===== src/rtl/fetch_pc_unit.sv =====
// Fetch PC register, single-outstanding instruction-memory request FSM and a small
// circular instruction buffer toward decode. Redirects flush the buffer and kill stale responses.
module fetch_pc_unit #(
  parameter logic [31:0] RESET_PC   = 32'h0000_0000,
  parameter int          IBUF_DEPTH = 2,
  parameter logic [31:0] NOP_INST   = 32'h0000_0013
) (
  input  logic        clk,
  input  logic        rst_n,
  input  logic        redirect_valid,
  input  logic [31:0] redirect_pc,
  output logic        imem_req_valid,
  output logic [31:0] imem_req_addr,
  input  logic        imem_req_ready,
  input  logic        imem_rsp_valid,
  input  logic [31:0] imem_rsp_data,
  output logic        if_valid,
  output logic [31:0] if_pc,
  output logic [31:0] if_inst,
  input  logic        if_ready,
  output logic [31:0] fetch_pc
);
  localparam int PW = $clog2(IBUF_DEPTH);
  localparam int CW = PW + 1;
  localparam logic [CW-1:0] DEPTH_C = CW'(IBUF_DEPTH);

  typedef enum logic [1:0] {IDLE, REQ, WAIT} state_t;

  state_t        state_reg, state_next;
  logic [31:0]   pc_reg, pc_next;
  logic [31:0]   req_addr_reg, req_addr_next;
  logic          kill_reg, kill_next;
  logic [CW-1:0] count_reg, count_next;
  logic [PW-1:0] wr_ptr_reg, rd_ptr_reg;
  logic [31:0]   buf_pc   [IBUF_DEPTH];
  logic [31:0]   buf_inst [IBUF_DEPTH];
  logic          push, pop, latch;
  logic [31:0]   redirect_target;
  logic          unused_pc_bits;

  // Low address bits of the redirect target are dropped; the fetch stream is word aligned.
  assign unused_pc_bits  = ^redirect_pc[1:0];
  assign redirect_target = {redirect_pc[31:2], 2'b00};

  // A redirect flushes the buffer, so neither a push nor a pop survives that edge.
  assign pop  = (count_reg != '0) && if_ready && !redirect_valid;
  assign push = (state_reg == WAIT) && imem_rsp_valid && !kill_reg && !redirect_valid;

  always_comb begin : count_calc
    count_next = count_reg;
    if (redirect_valid)
      count_next = '0;
    else if (push && !pop)
      count_next = count_reg + 1'b1;
    else if (pop && !push)
      count_next = count_reg - 1'b1;
  end

  always_ff @(posedge clk or negedge rst_n) begin : state_register
    if (!rst_n)
      state_reg <= IDLE;
    else
      state_reg <= state_next;
  end

  // latch marks entry into REQ: capture the request address and advance the fetch PC.
  always_comb begin : next_state
    state_next = state_reg;
    latch      = 1'b0;
    case (state_reg)
      IDLE: begin
        if (redirect_valid || (count_reg < DEPTH_C)) begin
          state_next = REQ;
          latch      = 1'b1;
        end
      end
      REQ: begin
        if (imem_req_ready)
          state_next = WAIT;
      end
      WAIT: begin
        if (imem_rsp_valid) begin
          if (count_next < DEPTH_C) begin
            state_next = REQ;
            latch      = 1'b1;
          end else begin
            state_next = IDLE;
          end
        end
      end
      default: state_next = IDLE;
    endcase
  end

  always_comb begin : outputs
    imem_req_valid = (state_reg == REQ);
    imem_req_addr  = req_addr_reg;
    if_valid       = (count_reg != '0);
    if_pc          = (count_reg != '0) ? buf_pc[rd_ptr_reg] : '0;
    if_inst        = (count_reg != '0) ? buf_inst[rd_ptr_reg] : NOP_INST;
    fetch_pc       = pc_reg;
  end

  // A response in WAIT always retires the one outstanding request, so kill clears there first.
  always_comb begin : datapath_next
    pc_next       = pc_reg;
    req_addr_next = req_addr_reg;
    kill_next     = kill_reg;
    if (latch) begin
      req_addr_next = redirect_valid ? redirect_target : pc_reg;
      pc_next       = (redirect_valid ? redirect_target : pc_reg) + 32'd4;
    end else if (redirect_valid) begin
      pc_next = redirect_target;
    end
    if ((state_reg == WAIT) && imem_rsp_valid)
      kill_next = 1'b0;
    else if (redirect_valid && (state_reg != IDLE))
      kill_next = 1'b1;
  end

  always_ff @(posedge clk or negedge rst_n) begin : datapath_regs
    if (!rst_n) begin
      pc_reg       <= RESET_PC;
      req_addr_reg <= '0;
      kill_reg     <= 1'b0;
      count_reg    <= '0;
      wr_ptr_reg   <= '0;
      rd_ptr_reg   <= '0;
    end else begin
      pc_reg       <= pc_next;
      req_addr_reg <= req_addr_next;
      kill_reg     <= kill_next;
      count_reg    <= count_next;
      if (redirect_valid) begin
        wr_ptr_reg <= '0;
        rd_ptr_reg <= '0;
      end else begin
        if (push)
          wr_ptr_reg <= wr_ptr_reg + 1'b1;
        if (pop)
          rd_ptr_reg <= rd_ptr_reg + 1'b1;
      end
    end
  end

  always_ff @(posedge clk) begin : buffer_write
    if (push) begin
      buf_pc[wr_ptr_reg]   <= req_addr_reg;
      buf_inst[wr_ptr_reg] <= imem_rsp_data;
    end
  end

endmodule

===== config.mk =====
export PLATFORM = asap7
export DESIGN_NAME = fetch_pc_unit
export DESIGN_NICKNAME = d
export VERILOG_FILES = /design/src/rtl/fetch_pc_unit.sv
export SDC_FILE = /design/constraint.sdc
export NUM_CORES = 1
export LEC_CHECK = 0
export BUFFER_PORTS_ARGS = -buffer_cell BUFx4_ASAP7_75t_R
export CAP_MARGIN = 10
export CORE_ASPECT_RATIO = 2
export CORE_MARGIN = 1.2
export CORE_UTILIZATION = 33
export CORNER = BC
export CTS_CLUSTER_SIZE = 24
export DETAILED_ROUTE_END_ITERATION = 16
export GPL_TIMING_DRIVEN = 0
export PLACE_DENSITY = 0.6
export SETUP_SLACK_MARGIN = 50.0
export SYNTH_ARGS = -nofsm -noshare
export SYNTH_HDL_FRONTEND = slang
export SYNTH_SLANG_ARGS = --single-unit

===== constraint.sdc =====
# times in ps, capacitances in fF
create_clock -name clk -period 285 [get_ports clk]
set_input_delay 57 -clock clk [delete_from_list [all_inputs] [get_ports clk]]
set_output_delay 57 -clock clk [all_outputs]
set_load 3 [all_outputs]

# Word level (Yosys, flattened, before mapping)
# Memories as Yosys holds them, arrays and structs flattened.
# Cells that the tools add are included.
[totals] register_bits=71 latchBits=0 ram_bits=128 romBits=0 input_bits=70 output_inout_bits=130 word_cells=65 memories=2
[classes] addsub=5 n_mul=0 div=0 magnitude_cmp=2 eq_ne=5 shift=0 muxes=24 bitwise_logic=0 n_reduce_logical=20
[mem_list] name="buf_inst" words=2 word_bits=32 rd=1 rd_ports_with_merged_regs=0 wr=1 line_no="36" source="logic [31:0] buf_inst [IBUF_DEPTH];"
[mem_list] name="buf_pc" words=2 word_bits=32 rd=1 rd_ports_with_merged_regs=0 wr=1 line_no="35" source="logic [31:0] buf_pc [IBUF_DEPTH];"
[op_table] cell="32-bit two-way mux" count=4
[op_table] cell="32-bit by 3-bit adder with 32-bit output, second input constant" count=1
[op_table] cell="1-bit two-way mux" count=12
[op_table] cell="2-bit two-way mux" count=6
[op_table] cell="2-bit nonzero test" count=5
[op_table] cell="1-bit logical AND" count=8
[op_table] cell="2-bit case mux with 3 select lines" count=1
[op_table] cell="1-bit zero test" count=4
[op_table] cell="2-bit less-than comparator, second input constant" count=2
[op_table] cell="2-bit inequality test, second input constant" count=2
[op_table] cell="3-bit AND reduction" count=1
[op_table] cell="1-bit adder, second input constant" count=2
[op_table] cell="2-bit by 1-bit adder with 2-bit output, second input constant" count=1
[op_table] cell="2-bit by 1-bit == test with 1-bit output, second input constant" count=1
[op_table] cell="2-bit == test, second input constant" count=1
[op_table] cell="2-bit zero test" count=1
[op_table] cell="2-bit by 1-bit inequality test with 1-bit output, second input constant" count=1
[op_table] cell="1-bit case mux with 2 select lines" count=1
[op_table] cell="2-bit by 1-bit subtractor with 2-bit output, second input constant" count=1
[op_table] cell="1-bit logical OR" count=1

# Logic depth before layout (Yosys ltp)
# Gate-level depths: netlist of run 1.
[depth] depth_word=14 depth_mapped=10 mapped_depth_nobuf=6

# Worst setup path before layout of run 1
# OpenSTA, ideal clock, no wires.
[synth_path] path_kind="input-to-reg" startpoint="in if_ready" endpoint="reg pc_reg[25], in the netlist fetch_pc[25]" setup_time_ps=14.7 arrival_ps=241.7 required_ps=270.3 path_slack_ps=28.7 path_stages=7 path_buffers=1 path_cell_list="BUFx6f > OR3x1 > OR5x1 > OA211x2 > OR3x2 > OR5x1 > XOR2x2"
[synth_via] elab_chain_cells=11 word_cells_on_any_way=13 classes_between="1 x order compare; 7 x mux; 5 x reduce/logical"
[synth_lines] element="start, declared" line_no="20" source="input logic if_ready,"
[synth_lines] element="1-bit logical AND * (2 in series)" line_no="46" source="assign pop = (count_reg != '0) && if_ready && !redirect_valid;"
[synth_lines] element="1-bit logical AND or 1-bit zero test (tied branches)" line_no="55, 53"
[synth_lines] element="2-bit two-way mux or 1-bit logical AND (tied branches)" line_no="55, 53"
[synth_lines] element="2-bit two-way mux *" line_no="53" source="else if (push && !pop)"
[synth_lines] element="2-bit two-way mux *" line_no="51" source="if (redirect_valid)"
[synth_lines] element="2-bit less-than comparator *" line_no="83" source="if (count_next < DEPTH_C) begin"
[synth_lines] element="1-bit two-way mux *" line_no="83"
[synth_lines] element="1-bit two-way mux *" line_no="82" source="if (imem_rsp_valid) begin"
[synth_lines] element="1-bit case mux with 2 select lines *" line_no="70" source="case (state_reg)"
[synth_lines] element="32-bit two-way mux *" line_no="109" source="if (latch) begin"
[synth_lines] element="net pc_next[25]" line_no="30" source="logic [31:0] pc_reg, pc_next;"
[synth_lines] element="end signal, assigned" line_no="130" source="pc_reg <= pc_next;"
[synth_lines] element="end, declared" line_no="30"
# The timed path passes the listed nets; every way through them passes the cells marked *.
# A chain may end at the register's enable or synchronous reset.

# Worst setup path in the final report of run 1
[layout_path] startpoint="reg rd_ptr_reg" endpoint="out if_pc[14]"
[layout_via] elab_chain_cells=2
[layout_lines] element="start, declared" line_no="34" source="logic [PW-1:0] wr_ptr_reg, rd_ptr_reg;"
[layout_lines] element="start signal, assigned" line_no="141" source="rd_ptr_reg <= rd_ptr_reg + 1'b1;"
[layout_lines] element="memory 2 x 32 bit"
[layout_lines] element="32-bit two-way mux" line_no="99" source="if_pc = (count_reg != '0) ? buf_pc[rd_ptr_reg] : '0;"
[layout_lines] element="end, declared" line_no="18" source="output logic [31:0] if_pc,"
# Every way passes these cells.

==> results.sh, run 1 <==
export IMPL_largestRegisters="buf_inst x64, buf_pc x64"
export IMPL_r2r_slack_ps=22
export IMPL_yosysWarnings=1
export IMPL_yosysMostFrequentCell="INVx1"
export IMPL_drt_first_pass_iters=3
export IMPL_core_um2=427
export IMPL_globalplace_congestion=0.546
export IMPL_cts_buffers_inserted=17
export IMPL_route_detailed_drc=0
export IMPL_clock_sinks=199
export IMPL_dp_cells=1573
export IMPL_cts_max_level=4
export IMPL_cts_root_buf="BUFx8"
export IMPL_combPwrFrac_pct=40.8
export IMPL_cap_violations=0
export IMPL_critPathCaptureType="output pin"
export IMPL_grt_max_degree=72
export IMPL_die_h_um=31.8
export IMPL_dp_hpwl_um=2980
export IMPL_period_minus_slack_ps=268
export IMPL_ys_ff_latch=199
export IMPL_worstReg2RegEnd="fetch_pc[26]"
export IMPL_timing_final_max_slew_violations=0
export IMPL_drive_gt1_share_pct=43.3
export IMPL_reg2reg_from="count_reg[0]"
export IMPL_hold_viol_final=0
export IMPL_tightest_slew_ps=228
export IMPL_start_util_pct=33.4
export IMPL_setup_viol=0
export IMPL_switchingPower_mw=1.51
export IMPL_synth_top_area_share_pct=26.2
export IMPL_avgSynthCellArea_um2=0.131
export IMPL_synth_flop_cell="DFFHQNx1"
export IMPL_worstSkewPairLatency_ps=66
export IMPL_clockPowerShare_pct=24.8
export IMPL_design_portCount=200
export IMPL_max_freq_mhz=3730
export IMPL_status="finished, final reports clean"
export IMPL_vias_per_cell=6.51
export IMPL_drt_initial_drc_count=153
export IMPL_rsz0062_at_grt="true"
export IMPL_ys_types=38
export IMPL_fin_worst_skew_ps=11.7
export IMPL_required_ps=228
export IMPL_holdWs_ps=6.04
export IMPL_stdcell_count=1650
export IMPL_fp_row_count=108
export IMPL_p_int_mw=3.18
export IMPL_finalSetupTns_ps=0
export IMPL_nNetsFinal=1491
export IMPL_clk_path_buf_depth=2
export IMPL_fin_crit_sh_pct=94.0
export IMPL_netlist_area_um2=143
export IMPL_diodes=0
export IMPL_worstSetupStartpointType="register"
export IMPL_ys_seq_area_share_pct=45.0
export IMPL_area_growth_pct=33.6
export IMPL_cts_hold_buf=0
export IMPL_p_leak_nw=127
export IMPL_io_buffer_count=195
export IMPL_synthArstFlopShare_pct=35.7
export IMPL_wl_per_cell_um=2.37
export IMPL_fin_ws_ps=17.1
export IMPL_detail_route_antenna_nets=0
export IMPL_hold_path_class="in2async"
export IMPL_synthTopCellsByArea="DFFHQNx1 (26%), DFFASRHQNx1 (19%), NAND2x1 (8.8%)"
export IMPL_switching_share_pct=32.2
export IMPL_power_frac_seq_pct=34.5
export IMPL_path_clk_slew_ps=14
export IMPL_critPathMaxFanout=10
export IMPL_grtUsageTotal_pct=8.66
export IMPL_cts_tree="done"
export IMPL_r2r_cells=9
export IMPL_ir_worst_vdd_mv=6.74
export IMPL_overflow=0
export IMPL_worstPathArrival_ps=211
export IMPL_design_die_area_um2=544
export IMPL_vias=10739
export IMPL_power_density_nw_per_um2=24600
export IMPL_slew_limit_headroom_pct=28.9
export IMPL_dieWidth_um=17.1
export IMPL_fillers=2120
export IMPL_syn_inst=1092
export IMPL_pre_cts_slack_ps=6.99
export IMPL_synth_top_area_cell="DFFHQNx1"
export IMPL_synthTopCellsByCount="INVx1 (145), NAND2x1 (143), DFFHQNx1 (128)"
export IMPL_grt_pass1_wl_um=5820
export IMPL_wl_um=3920
export IMPL_grt_pass1_vias=9823
export IMPL_critPathKind="reg2out"
[layer usage]
metal  up-vias  wire length [µm]  global-route usage [%]  part of all wire, %
M1        4141                 -                       -                    -
M2        5909              1390                    17.2                   35
M3         597              2100                    19.7                   53
M4          90               336                    3.03                  8.6
M5           2               100                    1.83                  2.6
M6           0                 0                       0                    0
M7           -                 0                       0                    0
[worst max-delay path, cell delays in order (launching register included)]
cell and delay, ps:
DFFASRHQNx1 45, BUFx6f 20, BUFx6f 18, NAND2x1 7
OA211x2 29, BUFx4 21
[kinds of logic (layout without fill, tap and decap cells)]
group | after synthesis | count (layout) | synth area share [%]
AND/OR/NAND/NOR | 359 | 360 | 22.8
AO/OA/AOI/OAI | 285 | 285 | 20.4
buffers and inverters | 221 | 492 | 8.74
flip-flops | 199 | 199 | 45.0
XOR/XNOR | 27 | 27 | 3.06
other | 1 | 71 | 0.0306
[layout make-up]
| class | count | area [µm²] | share of cell area, % |
|---|---|---|---|
| repair buffers | 239 | 26.0 | 13.6 |
| well taps | 216 | 6.30 | 3.30 |
| tie cells | 71 | 3.11 | 1.63 |
| flip-flops and latches | 199 | 64.2 | 33.7 |
| inverters | 146 | 6.42 | 3.36 |
| clock inverters | 13 | 2.14 | 1.12 |
| plain buffers | 75 | 8.57 | 4.49 |
| clock buffers | 19 | 6.18 | 3.24 |
| multi-input cells | 672 | 67.8 | 35.5 |
[what timing repair did]
item                       4_1_cts  5_1_grt
gates cloned                     7        1
resized for setup              125       32
setup buffers                   27       10
pin swaps                       13       20
setup endpoints to repair      135      133
[power by group through the flow]
stage,Clock [mW],Sequential [mW],Combinational (mW)
floorplan,0,1.63,1.08
global placement,0,1.65,1.52
detailed placement,0,1.65,1.53
CTS,1.17,1.62,1.82
global route,1.20,1.63,1.98
finish,1.16,1.62,1.91
[worst max path at each step]
stage | from | end | cells past startpoint
floorplan | redirect_valid | fetch_pc[25] | 7
global placement | redirect_valid | buf_pc[1][12] | 8
detailed placement | redirect_valid | imem_req_addr[22] | 10
CTS | rd_ptr_reg | if_pc[9] | 4
global route | rd_ptr_reg | if_pc[14] | 5
finish | rd_ptr_reg | if_pc[14] | 5
[cells in the final DEF, fill, tap and decap left out, drive strengths merged]
master and n:
AOI21 6, OR2 5, DFFHQN 128, AO32 2
AOI211 1, AND5 4, TIEHI 71, OR3 53
BUF 333, NOR2 52, OR5 7, XOR2 7
OA22 1, CKINVDC 4, OR4 8, AO221 2
NAND3 4, NAND2 143, AO21 100, NOR3 1
DFFASRHQN 71, XNOR2 20, OAI21 12, AND4 7
AND2 62, OA21 97, INV 155, AND3 14
OA211 64
[metrics by stage]
| stage | area, µm² | utilization (%) | power [mW] |
|---|---|---|---|
| after floorplan | 147 | - | 2.71 |
| final | 191 | 44.7 | 4.69 |
| after detailed placement | 173 | 40.5 | 3.18 |
| after CTS | 188 | 44.1 | 4.61 |
| after global routing | 191 | 44.7 | 4.82 |
| after global placement | 173 | 40.5 | 3.17 |
(Power assumes the default switching activity.)
==> run 2: changes to the inputs <==
Settings changed: CORE_MARGIN 1.2 to not set, CTS_BUF_LIST set to BUFx2_ASAP7_75t_R.
==> run 2 against run 1 <==
Compared with the run above: fmax decreased by 5.3%; first-iteration DRC count increased by 1.3%; cell count increased by 2.2%; sequential power about the same; utilization decreased by 0.35 points; via count increased by 1.3%; clock power decreased by 55%; worst hold slack improved by 4.5 ps; critical path type is now reg2reg.
==> results.sh, run 2 (same netlist as run 1, synthesis figures left out) <==
export IMPL_period_minus_slack_ps=283
export IMPL_overflow=0
export IMPL_fp_row_count=108
export IMPL_dieWidth_um=16.7
export IMPL_path_clk_slew_ps=40
export IMPL_ir_worst_vdd_mv=5.06
export IMPL_rsz0062_at_grt="true"
export IMPL_required_ps=340
export IMPL_grt_pass1_vias=10097
export IMPL_detail_route_antenna_nets=0
export IMPL_nNetsFinal=1527
export IMPL_grt_pass1_wl_um=5780
export IMPL_pre_cts_slack_ps=8.71
export IMPL_design_portCount=200
export IMPL_wl_per_cell_um=2.33
export IMPL_fin_worst_skew_ps=8.48
export IMPL_slowest_stage="DFFASRHQNx1"
export IMPL_vias_per_cell=6.45
export IMPL_power_density_nw_per_um2=21400
export IMPL_dp_cells=1573
export IMPL_route_detailed_drc=0
export IMPL_dp_hpwl_um=2970
export IMPL_slew_limit_headroom_pct=34.6
export IMPL_p_leak_nw=126
export IMPL_combPwrFrac_pct=47.2
export IMPL_hold_viol_final=0
export IMPL_core_um2=427
export IMPL_clockPowerShare_pct=13.0
export IMPL_cts_root_buf="BUFx2"
export IMPL_drive_gt1_share_pct=44.4
export IMPL_seq_area_um2=64.2
export IMPL_area_growth_pct=32.6
export IMPL_cpMostUsedCell="BUFx6f"
export IMPL_wl_um=3930
export IMPL_critPathKind="reg2reg"
export IMPL_globalplace_congestion=0.542
export IMPL_worstPathArrival_ps=338
export IMPL_finalSetupTns_ps=0
export IMPL_worstSkewPairLatency_ps=69
export IMPL_grtUsageTotal_pct=8.95
export IMPL_diodes=0
export IMPL_tightest_slew_ps=209
export IMPL_fillers=2213
export IMPL_stdcell_count=1686
export IMPL_worstSetupStartpointType="register"
export IMPL_max_freq_mhz=3540
export IMPL_final_cell_mix="BUFx4 (163), INVx1 (147), NAND2x1 (136), DFFHQNx1 (128), AO21x1 (100)"
export IMPL_final_common_cell="BUFx4"
export IMPL_critPathCaptureType="register"
export IMPL_largestRegisters="buf_inst x64, buf_pc x64"
export IMPL_design_die_area_um2=525
export IMPL_worstPathCellList="BUFx6f -> BUFx3 -> BUFx6f -> OR3x1 -> OR5x1 -> OA211x2 -> OR3x2 -> BUFx6f -> OR4x1 -> XOR2x2"
export IMPL_critPathMaxFanout=6
export IMPL_drt_first_pass_iters=3
export IMPL_p_int_mw=2.63
export IMPL_cts_max_level=4
export IMPL_fin_crit_sh_pct=99.2
export IMPL_grt_max_degree=72
export IMPL_slowest_delay_ps=49
export IMPL_io_buffer_count=195
export IMPL_cts_tree="done"
export IMPL_cap_violations=0
export IMPL_status="finished, final reports clean"
export IMPL_vias=10874
export IMPL_cts_buffers_inserted=17
export IMPL_clock_sinks=199
export IMPL_power_frac_seq_pct=39.8
export IMPL_hold_path_class="in2reg"
export IMPL_timing_final_max_slew_violations=0
export IMPL_start_util_pct=33.4
export IMPL_multiInputGateArea_um2=67.4
export IMPL_switching_share_pct=35.0
export IMPL_switchingPower_mw=1.41
export IMPL_setup_viol=0
export IMPL_holdWs_ps=10.6
export IMPL_clk_path_buf_depth=2
export IMPL_fin_ws_ps=2.19
export IMPL_die_h_um=31.4
export IMPL_drt_initial_drc_count=155
[run 2: power groups by stage]
stage | combinational, mW | sequential (mW) | clock [mW]
3_5_place_dp | 1.53 | 1.65 | 0
4_1_cts | 1.83 | 1.61 | 0.536
5_1_grt | 1.98 | 1.62 | 0.562
6_report | 1.91 | 1.61 | 0.527
2_1_floorplan | 1.08 | 1.63 | 0
3_3_place_gp | 1.52 | 1.65 | 0
[run 2: area by class of cell]
cell class | count | area share [%]
repair buffers | 276 | 15.7
plain buffers | 75 | 4.76
clock buffers | 18 | 0.693
well taps | 216 | 3.33
inverters | 146 | 3.39
clock inverters | 14 | 0.978
flip-flops and latches | 199 | 33.9
multi-input cells | 671 | 35.6
tie cells | 71 | 1.64
[run 2: path summary, 6_finish.rpt]
path,from,to,slack (ps),cells after the start
min in group asynchronous,rst_n,fetch_pc[4],11,2
setup / recovery,count_reg[0],fetch_pc[26],2,10
hold reg to reg,fetch_pc[1],fetch_pc[1],39,1
hold / removal,redirect_pc[31],fetch_pc[31],11,3
setup reg to reg,count_reg[0],fetch_pc[26],2,10
max in group asynchronous,rst_n,fetch_pc[24],206,2
[run 2: metal layers]
layer / wire length (µm) / track usage [%] / vias to the layer above
M4: 292 / 2.85 / 92
M1: - / - / 4211
M3: 2150 / 20.3 / 558
M6: 0 / 0 / 0
M5: 121 / 2.78 / 0
M2: 1370 / 17.2 / 6013
M7: 0 / 0 / -
[run 2: metrics by stage]
step	cell area, µm²	utilization (%)	total power [mW]
finish	189	44.3	4.04
global route	189	44.3	4.16
CTS	184	43.2	3.98
detailed placement	173	40.5	3.18
global placement	173	40.5	3.17
floorplan	147	-	2.71
[run 2: what timing repair did]
item | CTS | global route
setup buffers | 31 | 7
pin swaps | 16 | 17
hold buffers | 9 | 27
hold endpoints to repair | 9 | 35
endpoints found under the setup margin | 200 | 191
gates cloned | 7 | 0
gates resized for setup | 134 | 63
[run 2: critical path: cells and delay by family, from the launching register on]
| kind | cells | cell delay, ps |
|---|---|---|
| simple gates | 4 | 102 |
| buf+inv | 4 | 57 |
| flops | 1 | 49 |
| compound gates | 1 | 35 |
| xor+xnor | 1 | 24 |
==> run 3: changes to the inputs <==
Settings changed: RECOVER_POWER set to 50.
==> run 3 against run 2 <==
Compared with the run above: worst hold slack lost 0.12 ps; critical path depth is the same; worst setup slack gained 0.59 ps; flip-flop and latch count is the same; total power shrank 0.11%; non-clock buffer count is the same; die area is the same; utilization shrank 0.11 points; count of clock-buffer cells in the layout is the same; cell count is the same; combinational power is essentially flat; critical path type unchanged; global-route usage is the same.
==> results.sh, run 3 (same netlist as run 1, synthesis figures left out) <==
export IMPL_slowest_stage="DFFASRHQNx1"
export IMPL_routed_top_layer="M5"
export IMPL_hold_viol_final=0
export IMPL_design_die_area_um2=525
export IMPL_required_ps=340
export IMPL_p_leak_nw=125
export IMPL_max_freq_mhz=3540
export IMPL_setup_viol=0
export IMPL_reg2reg_from="count_reg[0]"
export IMPL_slowest_delay_ps=49
export IMPL_slew_limit_headroom_pct=9.11
export IMPL_cts_tree="done"
export IMPL_hold_depth=3
export IMPL_grtUsageTotal_pct=8.95
export IMPL_drive_gt1_share_pct=44.2
export IMPL_cpMostUsedCell="BUFx6f"
export IMPL_drt_first_pass_iters=3
export IMPL_hold_start="imem_rsp_valid"
export IMPL_final_util_pct=44.2
export IMPL_worstSkewPairLatency_ps=70
export IMPL_fp_row_count=108
export IMPL_diodes=0
export IMPL_power_density_nw_per_um2=21400
export IMPL_cts_max_level=4
export IMPL_rsz0062_at_grt="true"
export IMPL_cts_root_buf="BUFx2"
export IMPL_fin_ws_ps=2.78
export IMPL_ir_worst_vdd_mv=5.06
export IMPL_vias_per_cell=6.42
export IMPL_globalplace_congestion=0.542
export IMPL_clk_path_buf_depth=2
export IMPL_die_h_um=31.4
export IMPL_cts_buffers_inserted=17
export IMPL_stdcell_count=1686
export IMPL_dr_wl_m4_um=299
export IMPL_dieWidth_um=16.7
export IMPL_core_um2=427
export IMPL_tightest_slew_ps=291
export IMPL_grt_pass1_vias=10097
export IMPL_pre_cts_slack_ps=8.71
export IMPL_area_growth_pct=32.3
export IMPL_r2r_slack_ps=3
export IMPL_timing_final_max_slew_violations=0
export IMPL_dp_hpwl_um=2970
export IMPL_path_clk_slew_ps=43
export IMPL_clock_sinks=199
export IMPL_wl_per_cell_um=2.33
export IMPL_vias=10830
export IMPL_wl_m2_um=1360
export IMPL_start_util_pct=33.4
export IMPL_detail_route_antenna_nets=0
export IMPL_design_portCount=200
export IMPL_critPathKind="reg2reg"
export IMPL_wl_m3_um=2150
export IMPL_largestRegisters="buf_inst x64, buf_pc x64"
export IMPL_fin_crit_sh_pct=99.0
export IMPL_worstPathArrival_ps=338
export IMPL_fin_worst_skew_ps=8.34
export IMPL_route_detailed_drc=0
export IMPL_worstSetupStartpointType="register"
export IMPL_worstReg2RegEnd="fetch_pc[26]"
export IMPL_whs_endpoint="kill_reg"
export IMPL_period_minus_slack_ps=282
export IMPL_final_common_cell="BUFx4"
export IMPL_io_buffer_count=195
export IMPL_critPathMaxFanout=6
export IMPL_cap_violations=0
export IMPL_final_cell_mix="BUFx4 (162), INVx1 (147), NAND2x1 (136), DFFHQNx1 (128), AO21x1 (100)"
export IMPL_grt_pass1_wl_um=5780
export IMPL_finalSetupTns_ps=0
export IMPL_wl_um=3930
export IMPL_dp_cells=1573
export IMPL_worstPathCellList="BUFx6f -> BUFx3 -> BUFx6f -> OR3x1 -> OR5x1 -> OA211x2 -> OR3x2 -> BUFx6f -> OR4x1 -> XOR2x2"
export IMPL_hold_path_class="in2reg"
export IMPL_holdWs_ps=10.5
export IMPL_drt_initial_drc_count=144
export IMPL_r2r_cells=10
export IMPL_status="finished, final reports clean"
export IMPL_grt_max_degree=72
export IMPL_overflow=0
export IMPL_nNetsFinal=1527
export IMPL_critPathCaptureType="register"
run 3: changes by cell type in the layout (fill, tap and decap cells not counted):
cell    delta
AND5x1     +1
AND5x2     -1
BUFx2      +8
BUFx3      -4
BUFx4      -1
BUFx4f     -2
BUFx6f     -1
NOR2x1     +1
NOR2x2     -1
run 3: metrics by stage:
step	power, mW	cell area, µm²
after floorplan	2.71	147
after global placement	3.17	173
after detailed placement	3.18	173
after CTS	3.98	184
after global routing	4.16	189
final	4.04	189
run 3: repair_timing:
item | 4_1_cts | 5_1_grt
setup buffers | 31 | 7
endpoints found under the hold margin | 9 | 35
hold buffers | 9 | 27
cloned | 7 | 0
pin swaps | 16 | 17
endpoints found under the setup margin | 200 | 191
gates resized for setup | 134 | 63
run 3: per-layer routing:
| metal | GRT usage (%) | up-vias |
|---|---|---|
| M1 | - | 4211 |
| M2 | 17.2 | 5981 |
| M3 | 20.3 | 546 |
| M4 | 2.85 | 92 |
| M5 | 2.78 | 0 |
| M6 | 0 | 0 |
| M7 | 0 | - |
run 3: final cells by class:
type	instances	area (µm²)
fillers	2217	238
multi-input cells	671	67.1
flip-flops and latches	199	64.2
repair buffers	276	29.6
plain buffers	75	8.82
inverters	146	6.42
well taps	216	6.30
tie cells	71	3.11
clock inverters	14	1.85
clock buffers	18	1.31
run 3: worst max-delay path by stage:
| stage | startpoint | slack [ps] | to |
|---|---|---|---|
| 3_3_place_gp | redirect_valid | 10 | fetch_pc[25] |
| 5_1_grt | count_reg[0] | -8 | if_inst[8] |
| 3_5_place_dp | redirect_valid | 9 | fetch_pc[25] |
| 2_1_floorplan | redirect_valid | 31 | fetch_pc[25] |
| 6_report | count_reg[0] | 3 | fetch_pc[26] |
| 4_1_cts | count_reg[0] | 1 | if_inst[8] |
run 3: critical path: cells and delay by family (launching register included):
family	cells	cell delay, ps
xor+xnor	1	24
simple gates	4	102
flops	1	49
compound gates	1	35
buf+inv	4	57
run 3: power breakdown:
group          switching [mW]  total, mW  internal (mW)  leakage [nW]
combinational           0.840       1.90           1.06          96.2
clock                   0.403      0.527          0.124          1.68
sequential              0.170       1.61           1.44          27.3
total                    1.41       4.04           2.63           125
